--- src/rtl/sumador_serie_n_pkg.sv ---
// Shared definitions for the serial adder/subtractor: operation codes, FSM states,
// and slice-counter sizing.
package sumador_serie_n_pkg;

  typedef enum logic [1:0] {
    MODO_HOLD = 2'b00,
    MODO_ADD  = 2'b01,
    MODO_SUB  = 2'b10,
    MODO_CLR  = 2'b11
  } modo_t;

  typedef enum logic [1:0] {
    ST_IDLE = 2'b00,
    ST_RUN  = 2'b01,
    ST_FIN  = 2'b10
  } state_t;

  // Counter needs at least one bit even when a single slice covers the word.
  function automatic int unsigned cnt_width(input int unsigned nsl);
    return (nsl > 1) ? $clog2(nsl) : 1;
  endfunction

endpackage

--- src/rtl/sumador_slice.sv ---
// Combinational SLICE-bit adder; c_msb is the carry into the top bit, used for
// signed-overflow detection.
module sumador_slice #(
  parameter int SLICE = 4
) (
  input  logic [SLICE-1:0] a,
  input  logic [SLICE-1:0] b,
  input  logic             ci,
  output logic [SLICE-1:0] s,
  output logic             co,
  output logic             c_msb
);

  logic [SLICE:0] sum;

  assign sum   = {1'b0, a} + {1'b0, b} + {{SLICE{1'b0}}, ci};
  assign s     = sum[SLICE-1:0];
  assign co    = sum[SLICE];
  assign c_msb = a[SLICE-1] ^ b[SLICE-1] ^ sum[SLICE-1];

endmodule

--- src/rtl/sumador_serie_n.sv ---
// Multi-cycle adder/subtractor: a WIDTH-bit operation is pushed through one
// SLICE-bit carry chain, LSB slice first, with a START/BUSY/DONE handshake.
module sumador_serie_n
  import sumador_serie_n_pkg::*;
#(
  parameter int WIDTH = 16,
  parameter int SLICE = 4
) (
  input  logic             CLK,
  input  logic             RESET_N,
  input  logic             ENB,
  input  logic [1:0]       MODO,
  input  logic             START,
  input  logic [WIDTH-1:0] A,
  input  logic [WIDTH-1:0] B,
  input  logic             RCI,
  output logic [WIDTH-1:0] Q,
  output logic             RCO,
  output logic             OVF,
  output logic             BUSY,
  output logic             DONE
);

  localparam int          NSL = WIDTH / SLICE;
  localparam int unsigned CW  = cnt_width(NSL);

  state_t           state, state_next;
  logic [CW-1:0]    cnt;
  logic [WIDTH-1:0] a_reg, b_reg, acc, res, q_reg;
  logic             carry, sub_op, rco_reg, ovf_reg;
  logic             load, step, clear, last, is_sub;
  logic [SLICE-1:0] s_sl;
  logic             co_sl, cmsb_sl;

  assign last   = (cnt == CW'(NSL - 1));
  assign is_sub = (MODO == MODO_SUB);

  sumador_slice #(.SLICE(SLICE)) u_slice (
    .a     (a_reg[cnt*SLICE +: SLICE]),
    .b     (b_reg[cnt*SLICE +: SLICE]),
    .ci    (carry),
    .s     (s_sl),
    .co    (co_sl),
    .c_msb (cmsb_sl)
  );

  // Partial sums collect in acc; Q only sees the completed word on the last slice.
  always_comb begin
    res = acc;
    res[cnt*SLICE +: SLICE] = s_sl;
  end

  always_comb begin
    state_next = state;
    load       = 1'b0;
    step       = 1'b0;
    clear      = 1'b0;
    if (ENB) begin
      if (MODO == MODO_CLR) begin
        clear      = 1'b1;
        state_next = ST_IDLE;
      end else begin
        case (state)
          ST_IDLE, ST_FIN: begin
            if (START && (MODO == MODO_ADD || MODO == MODO_SUB)) begin
              load       = 1'b1;
              state_next = ST_RUN;
            end else begin
              state_next = ST_IDLE;
            end
          end
          ST_RUN: begin
            step = 1'b1;
            if (last) state_next = ST_FIN;
          end
          default: state_next = ST_IDLE;
        endcase
      end
    end
  end

  // Subtraction is folded in at capture time: B is inverted and the borrow-in
  // becomes an inverted carry-in, so the running datapath is always an add.
  always_ff @(posedge CLK or negedge RESET_N) begin
    if (!RESET_N) begin
      state   <= ST_IDLE;
      cnt     <= '0;
      a_reg   <= '0;
      b_reg   <= '0;
      acc     <= '0;
      carry   <= 1'b0;
      sub_op  <= 1'b0;
      q_reg   <= '0;
      rco_reg <= 1'b0;
      ovf_reg <= 1'b0;
    end else begin
      state <= state_next;
      if (clear) begin
        q_reg   <= '0;
        rco_reg <= 1'b0;
        ovf_reg <= 1'b0;
      end else if (load) begin
        a_reg  <= A;
        b_reg  <= is_sub ? ~B : B;
        carry  <= is_sub ? ~RCI : RCI;
        sub_op <= is_sub;
        cnt    <= '0;
      end else if (step) begin
        carry <= co_sl;
        acc   <= res;
        if (last) begin
          q_reg   <= res;
          rco_reg <= sub_op ^ co_sl;
          ovf_reg <= co_sl ^ cmsb_sl;
        end else begin
          cnt <= cnt + CW'(1);
        end
      end
    end
  end

  assign Q    = q_reg;
  assign RCO  = rco_reg;
  assign OVF  = ovf_reg;
  assign BUSY = (state == ST_RUN);
  assign DONE = (state == ST_FIN);

endmodule

--- config.mk ---
export PLATFORM = ihp-sg13g2
export DESIGN_NAME = sumador_serie_n
export DESIGN_NICKNAME = d
export VERILOG_FILES = /design/src/rtl/sumador_serie_n_pkg.sv /design/src/rtl/sumador_slice.sv /design/src/rtl/sumador_serie_n.sv
export SDC_FILE = /design/constraint.sdc
export NUM_CORES = 1
export LEC_CHECK = 0
export ABC_AREA = 1
export CORE_UTILIZATION = 35
export CTS_CLUSTER_SIZE = 4
export DETAILED_ROUTE_END_ITERATION = 8
export DONT_BUFFER_PORTS = 1
export HOLD_SLACK_MARGIN = 0.15
export MAX_ROUTING_LAYER = Metal4
export PLACE_DENSITY = 0.48
export SYNTH_ARGS = -nofsm -noshare
export SYNTH_HDL_FRONTEND = slang
export SYNTH_SLANG_ARGS = --single-unit
--- constraint.sdc ---
create_clock -name CLK -period 3.8 [get_ports CLK]
set_input_delay 0.76 -clock CLK [delete_from_list [all_inputs] [get_ports CLK]]
set_output_delay 0.76 -clock CLK [all_outputs]
set_load 0.01 [all_outputs]
==> results of run 1 <==
-- layout make-up --
type / count / area share [%]
Multi-Input combinational cell: 236 / 35.4
Clock inverter: 12 / 1.02
Sequential cell: 68 / 51.9
Clock buffer: 17 / 6.11
Inverter: 35 / 3.08
Timing Repair Buffer: 22 / 2.49
-- kinds of logic (layout without fill, tap and decap cells) --
| kind of cell | count (synthesis) | count (layout) | synth area share [%] |
|---|---|---|---|
| muxes | 15 | 15 | 4.58 |
| DFF | 68 | 68 | 56.1 |
| AOI/OAI and AO/OA | 72 | 72 | 11.5 |
| xor gates and xnor gates | 22 | 22 | 5.38 |
| and+or+nand+nor | 127 | 127 | 16.8 |
| buffers and inverters | 49 | 86 | 5.65 |
-- metal layers --
metal   up-vias  wire (um)  global-route usage (%)
Metal5        -          0                       -
Metal3       28       5070                    9.35
Metal2     1056       5490                    13.7
Metal4        0        226                       0
Metal1     1268          -                       -
-- synthesized netlist by cell type (all sizes together) --
| master | n |
|---|---|
| nor2b | 4 |
| a221oi | 4 |
| nand2 | 69 |
| mux2 | 15 |
| a22oi | 4 |
| nand4 | 2 |
| dfrbpq | 68 |
| nor3 | 1 |
| nand2b | 5 |
| xor2 | 18 |
| inv | 35 |
| buf | 14 |
| xnor2 | 4 |
| and2 | 1 |
| o21ai | 47 |
| nor2 | 28 |
| or2 | 1 |
| nand3 | 16 |
| a21oi | 17 |
-- path summary, 6_finish.rpt --
kind | start | depth (start not counted) | to | slack (ns)
setup reg to reg | cnt[0]$_DFFE_PN0P_ | 11 | Q[10]$_DFFE_PN0P_ | 1.92
min in group asynchronous | RESET_N | 0 | a_reg[13]$_DFFE_PN0P_ | 0.53
max in group asynchronous | RESET_N | 0 | Q[13]$_DFFE_PN0P_ | 3.23
setup / recovery | cnt[0]$_DFFE_PN0P_ | 11 | Q[10]$_DFFE_PN0P_ | 1.92
hold / removal | b_reg[11]$_DFFE_PN0P_ | 2 | b_reg[11]$_DFFE_PN0P_ | 0.29
hold reg to reg | b_reg[11]$_DFFE_PN0P_ | 2 | b_reg[11]$_DFFE_PN0P_ | 0.29
-- metrics by stage --
step / utilization (%) / power [mW] / hold slack [ns]
after floorplan: - / 1.58 / 0.268
after global placement: 35.8 / 1.70 / 0.281
after detailed placement: 35.8 / 1.70 / 0.284
after CTS: 38.5 / 2.24 / 0.293
after global routing: 38.5 / 2.34 / 0.308
final: 38.5 / 2.22 / 0.292
-- critical path, delay by kind of cell, from the launching register on --
kind	cells	cell delay (ns)
compound gates	3	0.43
simple gates	4	0.37
buf+inv	2	0.30
flops	1	0.23
xor+xnor	2	0.41
-- power by group --
part	total (mW)	internal (mW)	switching (mW)
logic	0.436	0.164	0.272
clock network	0.534	0.326	0.207
registers	1.25	1.19	0.0602
==> out/results.tsv, run 1 <==
stage	metric	value	unit
drt	DR iter-0 viols	86	
drt	WL final	10.8	mm
synth	Synth area leader	dfrbpq_1	
floorplanning	floorplan die width	165	um
cts	Num CTS Buffers	17	
cts	CTS max path bufs	2	
global_route	initial antenna violation count	0	
synth	top cells by area, synth	dfrbpq_1, nand2_1, o21ai_1, mux2_1, xor2_1	
floorplanning	Core ar.	16700	sq um
timing	Slew @ Worst Pin	0.255	ns
run_status	status	complete, but fails checks	
flow_run	max cap viols	0	
setup_path	CP endpoint kind	flop	
timing	max-fanout violation count	1	
timing	Final WS setup	1.92	ns
synth	synth warn	1	
cts	Sink Count	68	
drt	DR vias	2352	
pwr	Cell Pwr Density	346	nW/um^2
floorplanning	Die ar.	27300	sq um
setup_path	slowest stage cell, crit path	xor2_1	
synth	#FFs+latches synth	68	
place	gpl congestion	0.610	
cts	CTS HTree Levels	4	
global_route	first-pass GRT wire length	16.6	mm
layout	share of cells above drive strength 1	6.15	%
setup_path	Worst EP arrival	2.08	ns
timing	post-route clock period utilization	49.5	%
drt	Routed wire per std cell	27.7	um
floorplanning	num ports	59	
synth	sequential area share after synthesis	56.1	%
cts	setup bufs post-CTS	0	
layout	diodes inserted	0	
timing	max-slew violations	0	
layout	Area Growth Syn to Fin	8.07	%
place	placed cell areas	5960	sq um
place	dpl cells	361	
drt	first drt pass iteration count	4	
synth	Avg Inst Size Synth	16.8	sq um
run_status	failing checks	max-fanout violations	
setup_path	CP Data Required Time	4.00	ns
synth	syn nets	392	
place	post-place setup slack	1.64	ns
setup_path	worst path cell trace	buf_1 -> nand2_2 -> inv_1 -> nand2_1 -> nand2_1 -> nor2_1 -> xnor2_1 -> o21ai_1 -> xor2_1 -> a21oi_1 -> o21ai_1	
cts	CTS clock-pin slew for the worst setup and hold paths	0.03	ns
cts	CTS resizes	0	
timing	Sum Neg Setup Slack	0	ns
timing	Tmin final	1.88	ns
layout	Non-Filler Instances	390	
cts	worst skew pair latency	0.33	ns
layout	post-layout net count	419	
setup_path	CP Launch Type	flop	
layout	Fillers	1052	
floorplanning	Starting Density	35.7	%
setup_path	critical path type	flop to flop	
pwr	P_leak	668	nW
layout	commonest cells after routing, fill and taps aside	dfrbpq_1, nand2_1, o21ai_1	
cts	Root Driver	buf_4	
drt	DRC Markers	0	
layout	area of the multi-input gates	2270	sq um
synth	Synth cell types	25	
synth	Cells after Synth	353	
worst_hold_path	Worst Hold Class	flop to flop	
floorplanning	tap cells	0	
cts	hold buffers post-CTS	0	
pwr	Worst IR Drop VDD	0.00317	V
floorplanning	# rows	34	
synth	area share of the leading cell type in the synthesized netlist	56.1	%
timing	Final Hold Viols	0	
timing	f_max	532	MHz
floorplanning	Die Height	165	um
cts	CTS tree	done	
timing	Setup Skew	0.00459	ns
global_route	total track usage	7.84	%
timing	Slew headroom	89.8	%
drt	Final ANT Viol Nets	0	
setup_path	CP max FO	7	
synth	Synth Cell Area	5940	sq um
timing	RSZ-0062 raised after global routing	false	
place	buffers added on ports	0	
drt	Vias per Instance	6.03	
place	dpl hpwl	8.00	mm
timing	Final setup viols	0	
setup_path	biggest cell delay along the critical path	0.28	ns
layout	Post-Layout Inst Area	6420	sq um
layout	Sequential cell area	3330	sq um
global_route	vias in the first global route	2509	
global_route	global route total overflow	0	
global_route	largest net degree at the start of global routing	69	
Note: power is estimated with default switching activity, not from simulation.
==> run 2: changes to the inputs <==
- PLACE_DENSITY: 0.48 -> 0.5
- clock period: 3.8 -> 1.6 ns (I/O delays scaled with it)
==> run 2 against run 1 <==
  * Clock-buffer cell count did not move
  * Global-route usage increased by 0.26 points
  * Non-clock buffer count rose by 61
  * The flow still finishes with violations (max-fanout violations)
  * Clock skew about the same
  * Critical path type unchanged
  * Setup slack lost 1.8 ns
  * First-iteration DRC count increased by 35%
  * Fmax up 27%
  * Wire length is 6.2% higher
  * Register-to-register slack got worse by 1.8 ns
  * Highest routed layer unchanged
  * Via count grew 9.4%
==> out/results.tsv, run 2 (synthesized netlist as in run 1, its figures left out) <==
stage	metric	value	unit
run_status	status	complete, but fails checks	
run_status	failing checks	max-fanout violations	
floorplanning	num ports	59	
timing	Final WS setup	0.125	ns
drt	Metal2 WL	6.07	mm
timing	f_max	678	MHz
setup_path	slowest stage cell, crit path	dfrbpq_2	
floorplanning	Die Height	165	um
layout	Area Growth Syn to Fin	21.2	%
layout	Fillers	1032	
timing	Final Hold Viols	0	
place	dpl hpwl	8.22	mm
timing	Tmin final	1.48	ns
pwr	Worst IR Drop VDD	0.00748	V
cts	CTS HTree Levels	4	
drt	DR vias	2574	
timing	Setup Skew	0.00468	ns
drt	first drt pass iteration count	4	
place	gpl congestion	0.603	
timing	post-route clock period utilization	92.2	%
floorplanning	Die ar.	27300	sq um
layout	diodes inserted	0	
pwr	P_leak	629	nW
global_route	initial antenna violation count	0	
timing	max-slew violations	0	
cts	CTS max path bufs	2	
floorplanning	Core ar.	16700	sq um
cts	worst skew pair latency	0.33	ns
timing	Sum Neg Setup Slack	0	ns
drt	Metal4 wire length	204	um
global_route	vias in the first global route	2687	
pwr	total power	5.47	mW
layout	commonest cells after routing, fill and taps aside	dfrbpq_1, nand2_1, o21ai_1, buf_1, inv_1	
flow_run	max cap viols	0	
global_route	global route total overflow	0	
setup_path	CP Data Required Time	1.81	ns
drt	Metal3 Wirelength	5.18	mm
setup_path	critical path type	flop to flop	
setup_path	worst path cell trace	nor2_2 -> nand2_1 -> nand2_1 -> nor2_1 -> nand2_1 -> a21oi_2 -> o21ai_1 -> xor2_1 -> buf_2 -> a21oi_1 -> a21oi_1	
timing	Slew @ Worst Pin	0.266	ns
drt	Final ANT Viol Nets	0	
timing	Slew headroom	89.4	%
setup_path	Worst EP arrival	1.68	ns
layout	commonest non-fill, non-tap cell in the layout	dfrbpq_1	
drt	DR iter-0 viols	116	
layout	share of cells above drive strength 1	8.43	%
place	buffers added on ports	0	
setup_path	CP max FO	8	
pwr	Cell Pwr Density	760	nW/um^2
cts	Root Driver	buf_4	
timing	max-fanout violation count	1	
drt	DRC Markers	0	
cts	Num CTS Buffers	17	
cts	CTS clock-pin slew for the worst setup and hold paths	0.03	ns
floorplanning	tap cells	0	
place	post-place setup slack	-0.0186	ns
timing	Hold WS	0.159	ns
setup_path	CP endpoint kind	flop	
setup_path	biggest cell delay along the critical path	0.22	ns
setup_path	CP Launch Type	flop	
floorplanning	floorplan die width	165	um
layout	post-layout net count	480	
drt	Routed wire per std cell	25.4	um
floorplanning	Starting Density	35.7	%
global_route	largest net degree at the start of global routing	35	
setup_path	Crit path top cell by count	nand2_1	
floorplanning	# rows	34	
global_route	first-pass GRT wire length	17.3	mm
timing	Final setup viols	0	
worst_hold_path	Worst Hold Class	input pin to flop	
cts	Sink Count	68	
drt	Vias per Instance	5.71	
drt	WL final	11.5	mm
global_route	total track usage	8.10	%
cts	CTS tree	done	
[run 2: path summary, 6_finish.rpt]
check                                      start                     to  slack [ns]  cells past startpoint
max                           cnt[1]$_DFFE_PN0P_     acc[2]$_DFFE_PN0P_        0.12                     11
min                                         B[6]   b_reg[6]$_DFFE_PN0P_        0.16                      2
max reg2reg                   cnt[1]$_DFFE_PN0P_     acc[2]$_DFFE_PN0P_        0.12                     11
min reg2reg                b_reg[12]$_DFFE_PN0P_  b_reg[12]$_DFFE_PN0P_        0.29                      2
max in group asynchronous                RESET_N   b_reg[0]$_DFFE_PN0P_        0.41                      4
min in group asynchronous                RESET_N      Q[12]$_DFFE_PN0P_        0.58                      1
[run 2: worst max-delay path, delay by kind of cell (launching register included)]
family	cells	cell delay (ns)
xor gates and xnor gates	1	0.17
AOI/OAI and AO/OA	4	0.42
and+or+nand+nor	5	0.42
DFF	1	0.22
buffers and inverters	1	0.12
[run 2: cell type report]
cell class | instances | area, sq um | share of cell area [%]
multi-input combinational | 236 | 2300 | 31.9
clock buffer | 17 | 392 | 5.45
inverter | 35 | 200 | 2.77
sequential | 68 | 3330 | 46.3
timing repair buffer | 83 | 909 | 12.6
clock inverter | 12 | 65.3 | 0.908
[run 2: report_power, final]
group / internal (mW) / switching, mW / total [mW]
Combinational: 0.516 / 0.716 / 1.23
Sequential: 2.83 / 0.155 / 2.98
Clock: 0.775 / 0.481 / 1.26
[run 2: repair_timing]
item | CTS | global route
hold buffers | 29 | 2
pin swaps | 1 | 7
setup buffers | 2 | 8
endpoints found under the hold margin | 59 | 2
resized for setup | 0 | 9
endpoints found under the setup margin | 4 | 18
[run 2: stage by stage]
step                      instances  cell area, sq um  util (%)
after global placement          370              6050      36.3
after CTS                       430              7000      42.0
after detailed placement        370              6050      36.3
after floorplan                 353              5940         -
final                           451              7200      43.2
after global routing            451              7200      43.2
[run 2: per-layer routing]
layer | vias up | share of wire (%) | GRT usage [%]
Metal4 | 0 | 1.8 | 0
Metal2 | 1140 | 53 | 14.3
Metal3 | 28 | 45 | 9.54
Metal5 | - | 0 | -
Metal1 | 1406 | - | -
==> run 3: changes to the inputs <==
- CORE_MARGIN: unset -> 20
==> run 3 against run 2 <==
  * The run still ends with max-fanout violations unresolved
  * Highest routed layer unchanged
  * Utilization rose by 1.7 points
  * Fmax fell by 3.3%
  * Largest cell class unchanged
  * Global-route usage rose by 0.20 points
==> out/results.tsv, run 3 (synthesized netlist as in run 1, its figures left out) <==
stage	metric	value	unit
layout	share of cells above drive strength 1	7.79	%
layout	commonest non-fill, non-tap cell in the layout	dfrbpq_1	
pwr	P_leak	601	nW
setup_path	CP max FO	5	
floorplanning	floorplan die width	170	um
drt	first drt pass iteration count	4	
setup_path	CP endpoint kind	flop	
cts	CTS HTree Levels	4	
timing	max-fanout violation count	1	
cts	CTS tree	done	
drt	DR iter-0 viols	83	
drt	Final ANT Viol Nets	0	
place	dpl hpwl	8.80	mm
global_route	largest net degree at the start of global routing	33	
timing	Sum Neg Setup Slack	0	ns
cts	Num CTS Buffers	17	
place	gpl congestion	0.625	
drt	Vias per Instance	5.67	
floorplanning	# rows	33	
drt	DRC Markers	0	
drt	Metal2 WL	6.41	mm
worst_hold_path	hold_sp	B[12]	
cts	Root Driver	buf_4	
floorplanning	Core ar.	16200	sq um
setup_path	Reg2Reg Depth	12	
global_route	first-pass GRT wire length	18.9	mm
worst_hold_path	Hold Path End	b_reg[12]$_DFFE_PN0P_	
floorplanning	Die Height	170	um
global_route	initial antenna violation count	0	
timing	post-route clock period utilization	95.4	%
global_route	global route total overflow	0	
drt	Metal3 Wirelength	5.81	mm
drt	WL final	12.3	mm
cts	CTS clock-pin slew for the worst setup and hold paths	0.03	ns
setup_path	CP Launch Type	flop	
layout	area of the multi-input gates	2300	sq um
drt	Metal4 wire length	97	um
timing	Setup Skew	0.0125	ns
layout	post-layout net count	491	
timing	Slew headroom	90.3	%
cts	Sink Count	68	
drt	Routed wire per std cell	26.7	um
floorplanning	num ports	59	
layout	diodes inserted	0	
layout	Sequential cell area	3330	sq um
cts	worst skew pair latency	0.34	ns
layout	Area Growth Syn to Fin	22.6	%
global_route	vias in the first global route	2931	
floorplanning	Die ar.	29000	sq um
drt	DR vias	2619	
timing	Hold WS	0.157	ns
worst_hold_path	Worst Hold Class	input pin to flop	
setup_path	Worst EP arrival	1.75	ns
layout	commonest cells after routing, fill and taps aside	dfrbpq_1, nand2_1, buf_1	
layout	Fillers	975	
setup_path	CP Data Required Time	1.82	ns
cts	CTS max path bufs	2	
timing	Final setup viols	0	
flow_run	max cap viols	0	
pwr	Worst IR Drop VDD	0.0224	V
setup_path	reg-to-reg startpoint	cnt[0]$_DFFE_PN0P_	
setup_path	R2R Setup Slk	0.07	ns
place	buffers added on ports	0	
timing	max-slew violations	0	
run_status	failing checks	max-fanout violations	
timing	Slew @ Worst Pin	0.244	ns
timing	Final Hold Viols	0	
worst_hold_path	WHS Path Cells	2	
timing	f_max	655	MHz
setup_path	critical path type	flop to flop	
global_route	total track usage	8.30	%
run_status	status	complete, but fails checks	
setup_path	Worst R2R End	RCO$_DFFE_PN0P_	
pwr	Cell Pwr Density	770	nW/um^2
timing	Tmin final	1.53	ns
floorplanning	tap cells	0	
floorplanning	Starting Density	36.6	%
-- run 3: critical path, cell delays in order (launching register included) --
cell and delay, ns:
dfrbpq_2 0.22, buf_2 0.11, nor2_2 0.07, buf_1 0.10, a221oi_1 0.24, xnor2_1 0.18, buf_1 0.11, nand2_2 0.08
nand3_1 0.08, nand2_1 0.07, nand2_1 0.04, nand3_1 0.07, nand2_1 0.05
-- run 3: routing by layer --
layer / global-route usage [%] / part of all wire, %
Metal5: - / 0
Metal4: 0 / 0.79
Metal3: 9.90 / 47
Metal2: 14.5 / 52
-- run 3: final cells by class --
class / count / share of cell area [%]
clock inverters: 12 / 0.897
repair buffers: 94 / 13.7
inverters: 35 / 2.72
flip-flops and latches: 68 / 45.8
clock buffers: 17 / 5.38
multi-input cells: 236 / 31.5
-- run 3: worst max path at each step --
stage	from	end	slack [ns]	cells past startpoint
floorplan	cnt[0]$_DFFE_PN0P_	Q[15]$_DFFE_PN0P_	0.30	13
CTS	cnt[0]$_DFFE_PN0P_	RCO$_DFFE_PN0P_	0.05	14
global placement	cnt[0]$_DFFE_PN0P_	Q[9]$_DFFE_PN0P_	0.04	12
finish	cnt[0]$_DFFE_PN0P_	RCO$_DFFE_PN0P_	0.07	12
global route	cnt[0]$_DFFE_PN0P_	Q[10]$_DFFE_PN0P_	-0.005	11
detailed placement	cnt[0]$_DFFE_PN0P_	RCO$_DFFE_PN0P_	0.005	14
-- run 3: power breakdown --
part	internal [mW]	total, mW	switching [mW]
clock	0.776	1.28	0.504
combinational	0.594	1.34	0.742
sequential	2.83	2.99	0.165
-- run 3: metrics by stage --
stage	cells	area, sq um	util, %	power, mW	setup WS (ns)
floorplan	353	5940	-	3.76	0.300
global placement	386	6140	37.9	4.15	0.0398
detailed placement	386	6140	37.9	4.17	0.00544
CTS	447	7130	43.9	5.55	0.0492
global route	462	7280	44.9	5.91	-0.00517
finish	462	7280	44.9	5.61	0.0744
-- run 3: what timing repair did --
action / CTS / global route
pin swaps: 0 / 6
setup endpoints to repair: 1 / 17
resized for setup: 1 / 12
endpoints found under the hold margin: 45 / 0
setup buffers: 0 / 4
hold buffers: 32 / 0
